`src/rtl/adc_sample_averager.sv`:
```
// Block averager behind the ADC serial interface: sums 2^LOG2_N samples, emits the mean on valid/ready.
// Optional build macro ADC_AVG_ROUND_EN selects round-half-up instead of truncation.

// state  | meaning
// S_IDLE | disabled; accumulator, counter and overrun cleared
// S_ACC  | accumulating sample events into the current block
// S_EMIT | block complete; offer the mean to the output slot
module adc_sample_averager #(
  parameter int LOG2_N = 4
) (
  input  logic       sys_clk,
  input  logic       rst_n,
  input  logic       en,
  input  logic [7:0] DATA_IN,
  input  logic       RX_DONE,
  output logic [7:0] AVG_OUT,
  output logic       AVG_VALID,
  input  logic       AVG_READY,
  output logic       OVERRUN,
  output logic [7:0] BLK_CNT
);

  localparam int N  = 1 << LOG2_N;
  localparam int CW = (LOG2_N == 0) ? 1 : LOG2_N;
  localparam int AW = 8 + LOG2_N;
  localparam logic [CW-1:0] CNT_LAST = CW'(N - 1);

  localparam logic [1:0] S_IDLE = 2'd0;
  localparam logic [1:0] S_ACC  = 2'd1;
  localparam logic [1:0] S_EMIT = 2'd2;

  logic [1:0]    state;
  logic          rx_q;
  logic [AW-1:0] acc;
  logic [CW-1:0] cnt;
  logic [7:0]    result;
  logic          sample_ev;
  logic          slot_free;

  // A held-high RX_DONE yields a single event.
  assign sample_ev = RX_DONE & ~rx_q & en;
  assign slot_free = ~AVG_VALID | AVG_READY;

`ifdef ADC_AVG_ROUND_EN
  localparam logic [AW:0] RND = (AW+1)'((2 ** LOG2_N) / 2);
  logic [AW:0] acc_rnd;
  assign acc_rnd = {1'b0, acc} + RND;
  assign result  = 8'(acc_rnd >> LOG2_N);
`else
  assign result = 8'(acc >> LOG2_N);
`endif

  always_ff @(posedge sys_clk or negedge rst_n) begin
    if (!rst_n) begin
      state     <= S_IDLE;
      rx_q      <= 1'b0;
      acc       <= '0;
      cnt       <= '0;
      AVG_OUT   <= 8'd0;
      AVG_VALID <= 1'b0;
      OVERRUN   <= 1'b0;
      BLK_CNT   <= 8'd0;
    end else begin
      rx_q <= RX_DONE;
      // Consumption may be overridden below by a reload in S_EMIT.
      if (AVG_VALID && AVG_READY) AVG_VALID <= 1'b0;

      if (!en) begin
        state   <= S_IDLE;
        acc     <= '0;
        cnt     <= '0;
        OVERRUN <= 1'b0;
      end else begin
        case (state)
          S_IDLE: state <= S_ACC;
          S_ACC: begin
            if (sample_ev) begin
              acc <= acc + AW'(DATA_IN);
              if (cnt == CNT_LAST) begin
                cnt   <= '0;
                state <= S_EMIT;
              end else begin
                cnt <= cnt + CW'(1);
              end
            end
          end
          S_EMIT: begin
            if (slot_free) begin
              AVG_OUT   <= result;
              AVG_VALID <= 1'b1;
              BLK_CNT   <= BLK_CNT + 8'd1;
            end else begin
              OVERRUN <= 1'b1;
            end
            state <= S_ACC;
            if (sample_ev) begin
              acc <= AW'(DATA_IN);
              cnt <= CW'(1);
            end else begin
              acc <= '0;
              cnt <= '0;
            end
          end
          default: state <= S_IDLE;
        endcase
      end
    end
  end

endmodule

```
`config.mk`:
```
export PLATFORM = asap7
export DESIGN_NAME = adc_sample_averager
export DESIGN_NICKNAME = d
export VERILOG_FILES = /design/src/rtl/adc_sample_averager.sv
export SDC_FILE = /design/constraint.sdc
export NUM_CORES = 1
export LEC_CHECK = 0
export ABC_AREA = 1
export BUFFER_PORTS_ARGS = -buffer_cell BUFx2_ASAP7_75t_R
export CAP_MARGIN = 20
export CORE_ASPECT_RATIO = 1.75
export CORE_MARGIN = 1
export CORE_UTILIZATION = 53
export CORNER = WC
export CTS_CLUSTER_SIZE = 8
export DETAILED_ROUTE_END_ITERATION = 8
export PLACE_DENSITY = 0.78
export RECOVER_POWER = 100
export SYNTH_ARGS = -nofsm -noshare
export SYNTH_HDL_FRONTEND = slang
export SYNTH_SLANG_ARGS = --single-unit
```
`constraint.sdc`:
```
# times in ps, capacitances in fF
create_clock -name sys_clk -period 390 [get_ports sys_clk]
set_input_delay 39 -clock sys_clk [delete_from_list [all_inputs] [get_ports sys_clk]]
set_output_delay 39 -clock sys_clk [all_outputs]
set_load 2 [all_outputs]
```
==> metrics.cfg <==
[route]
viasPerCell=5.49
wl_m2_microns=202
num_vias=2701
drcViolationCount=0
first_iter_violations=39
wl_m4_microns=49
wl_per_cell_microns=1.39
wirelength_microns=682
m3_wirelength_microns=410
ant_nets=0
dr.pass1.iters=3

[global_route]
grt_util_all_layers_pct=8.55
grt_pass1_vias=2705
grt_overflow=0
grt_max_degree=26
grt_pass1_wl_mm=1.17

[place]
dp_cells=466
place.gp.congestion=0.522
portBuffers=30
dp_hpwl_microns=559
placed_area_sq_um=45.8

[synthesis]
ys_seq_area_share_pct=38.1
synth_compound_area_share_pct=20.0
synth_warnings=1
synth_comb_area_leader=simple AND/OR/NAND/NOR gates
synth_area_sq_um=36.8
syn_area_per_cell_sq_um=0.131
synthCells=281
synth_seq_cells=37
synth.distinct_cells=31
yosys.area.top_type=DFFASRHQNx1
synth-xor-area-share_pct=9.15
yosys.area_share.adder_pct=0.555
yosys.area_share.simple_pct=23.0
yosys-top-cells-area=DFFASRHQNx1 38%, NAND2x1 8.3%, NOR2x1 7.8%, XOR2x2 6.5%, INVx1 6.2%
netlist.area_leader.share_pct=38.1

[clock_network]
clock_sinks=37
cts_buffers=5
insertion_delay_ps=83
clkTransAtPathRegs_ps=38
cts_tree=done
clockBufferDepth=2
root_buffer=BUFx4
htree_levels=2

[outcome]
outcome=finished with violations
violations=negative setup slack

[sta]
worst_pin_slew_ps=164
fmax_ghz=2.47
finalMaxSlewViolations=0
setup_viol=9
finalClockSkew_ps=5.35
period_share_pct=104
rsz0062_at_grt=true
post-route-min-period_ps=404
hold_viol_final=0
fin_ws_ps=-14.1
max-slew-margin-rel_pct=48.9

[layout]
final_common_cell=BUFx2
stdcell_count=492
final_util_pct=71.4
stdcell_area_sq_um=48.3
drive_gt1_share_pct=36.9
antennaDiodeCount=0
final_cell_mix=81 x BUFx2, 47 x INVx1, 37 x DFFASRHQNx1, 37 x TIEHIx1, 33 x NOR2x1
nets=425
syn_to_final_growth_pct=31.2

[critical_path]
path_cells=INVx2 > NAND2x2 > INVx2 > FAx1 > INVx1 > NAND3x1 > INVx1 > AOI21x1 > AOI21x1 > NAND2x1 > AND3x1
crit_type=flop to flop
max_stage_delay_ps=93
slowest_stage=DFFASRHQNx1
cp-end-kind=flop
cp-start-kind=flop
cp.arrival_ps=461
path_max_fanout=4
worstPathRequired_ps=447

[min_path]
hold_class=primary input to async pin

[floorplan]
die_area_sq_um=108
rows=40
pin_count=31
die_h_microns=13.0
start_util_pct=54.4
core_sq_um=67.7
die_w_microns=8.30

[power_and_ir_drop]
p_per_area_nw_per_um2=5370
leakage_nw=513
peakVddDrop_mv=1.65

[job]
maxCapViolations=0

## final timing paths
path,slack [ps],cells past startpoint,start,endpoint
worst max-delay path,-14,11,acc[0],acc[8]
worst min register to register,85,1,cnt[2],cnt[2]
worst min-delay path,4,3,rst_n,acc[6]
min in group sys_clk,11,3,RX_DONE,rx_q
max in group asynchronous,321,3,rst_n,state[1]
worst max register to register,-14,11,acc[0],acc[8]
## worst max-delay path, delay by kind of cell (launching register included)
family	cells	cell delay, ps
simple gates	4	128
flops	1	93
buf+inv	4	88
compound gates	2	39
fa+ha+maj	1	30
## layer usage
layer	vias to the layer above	GRT usage (%)
M7	-	0
M6	0	0
M5	2	2.94
M4	21	2.18
M3	113	21.0
M2	1469	14.9
M1	1096	-
## per-stage QoR
stage | setup TNS [ps] | hold slack, ps | total power, mW | setup slack, ps
after floorplan | -77.1 | 10.8 | 0.173 | -17.1
after global placement | -17.2 | 50.1 | 0.197 | -6.36
after detailed placement | -55.5 | 50.6 | 0.198 | -12.6
after CTS | -48.7 | 4.77 | 0.256 | -14.8
after global routing | -275 | 3.32 | 0.270 | -34.7
final | -63.4 | 3.51 | 0.259 | -14.1
## sequential cells by signal, indices dropped and copies added (netlist names)
signal	count
AVG_OUT	8
AVG_VALID	1
BLK_CNT	8
OVERRUN	1
acc	12
cnt	4
rx_q	1
state	2
## power breakdown
group	switching (mW)	internal [mW]
Combinational	0.0666	0.0584
Sequential	0.00685	0.0724
Clock	0.0331	0.0214
## kinds of logic after synthesis
group / count (synthesis)
AO/OA/AOI/OAI: 65
XOR/XNOR: 21
adder cells (fa/ha/maj): 1
buffers and inverters: 64
flip-flops: 37
other: 1
AND/OR/NAND/NOR: 92
## cells in the mapped netlist (all sizes together)
cell,count
XNOR2,6
OA211,1
XOR2,15
OR5,1
NAND2,36
OAI22,3
NAND3,2
NOR2,36
AOI22,5
TIEHI,1
AO32,3
OR4,1
OA21,5
AND2,4
AOI21,19
OR3,2
BUF,7
INV,57
DFFASRHQN,37
FA,1
AND3,9
AO21,13
OR2,1
OAI21,16
## area by class of cell
class                   count  area, sq um
clock buffers               5        0.510
clock inverters             3        0.262
fillers                   388         19.4
inverters                  57         2.73
multi-input cells         179         19.7
flip-flops and latches     37         14.0
well taps                  80         2.33
tie cells                  37         1.62
repair buffers             94         7.10
## repair_timing
action | 4_1_cts | 5_1_grt
hold endpoints to repair | 19 | 0
resized for setup | 5 | 13
cloned | 0 | 0
setup buffers | 4 | 7
endpoints found under the setup margin | 14 | 14
hold buffers | 8 | 0
pin swaps | 1 | 22
Note: power is estimated with default switching activity, not from simulation.
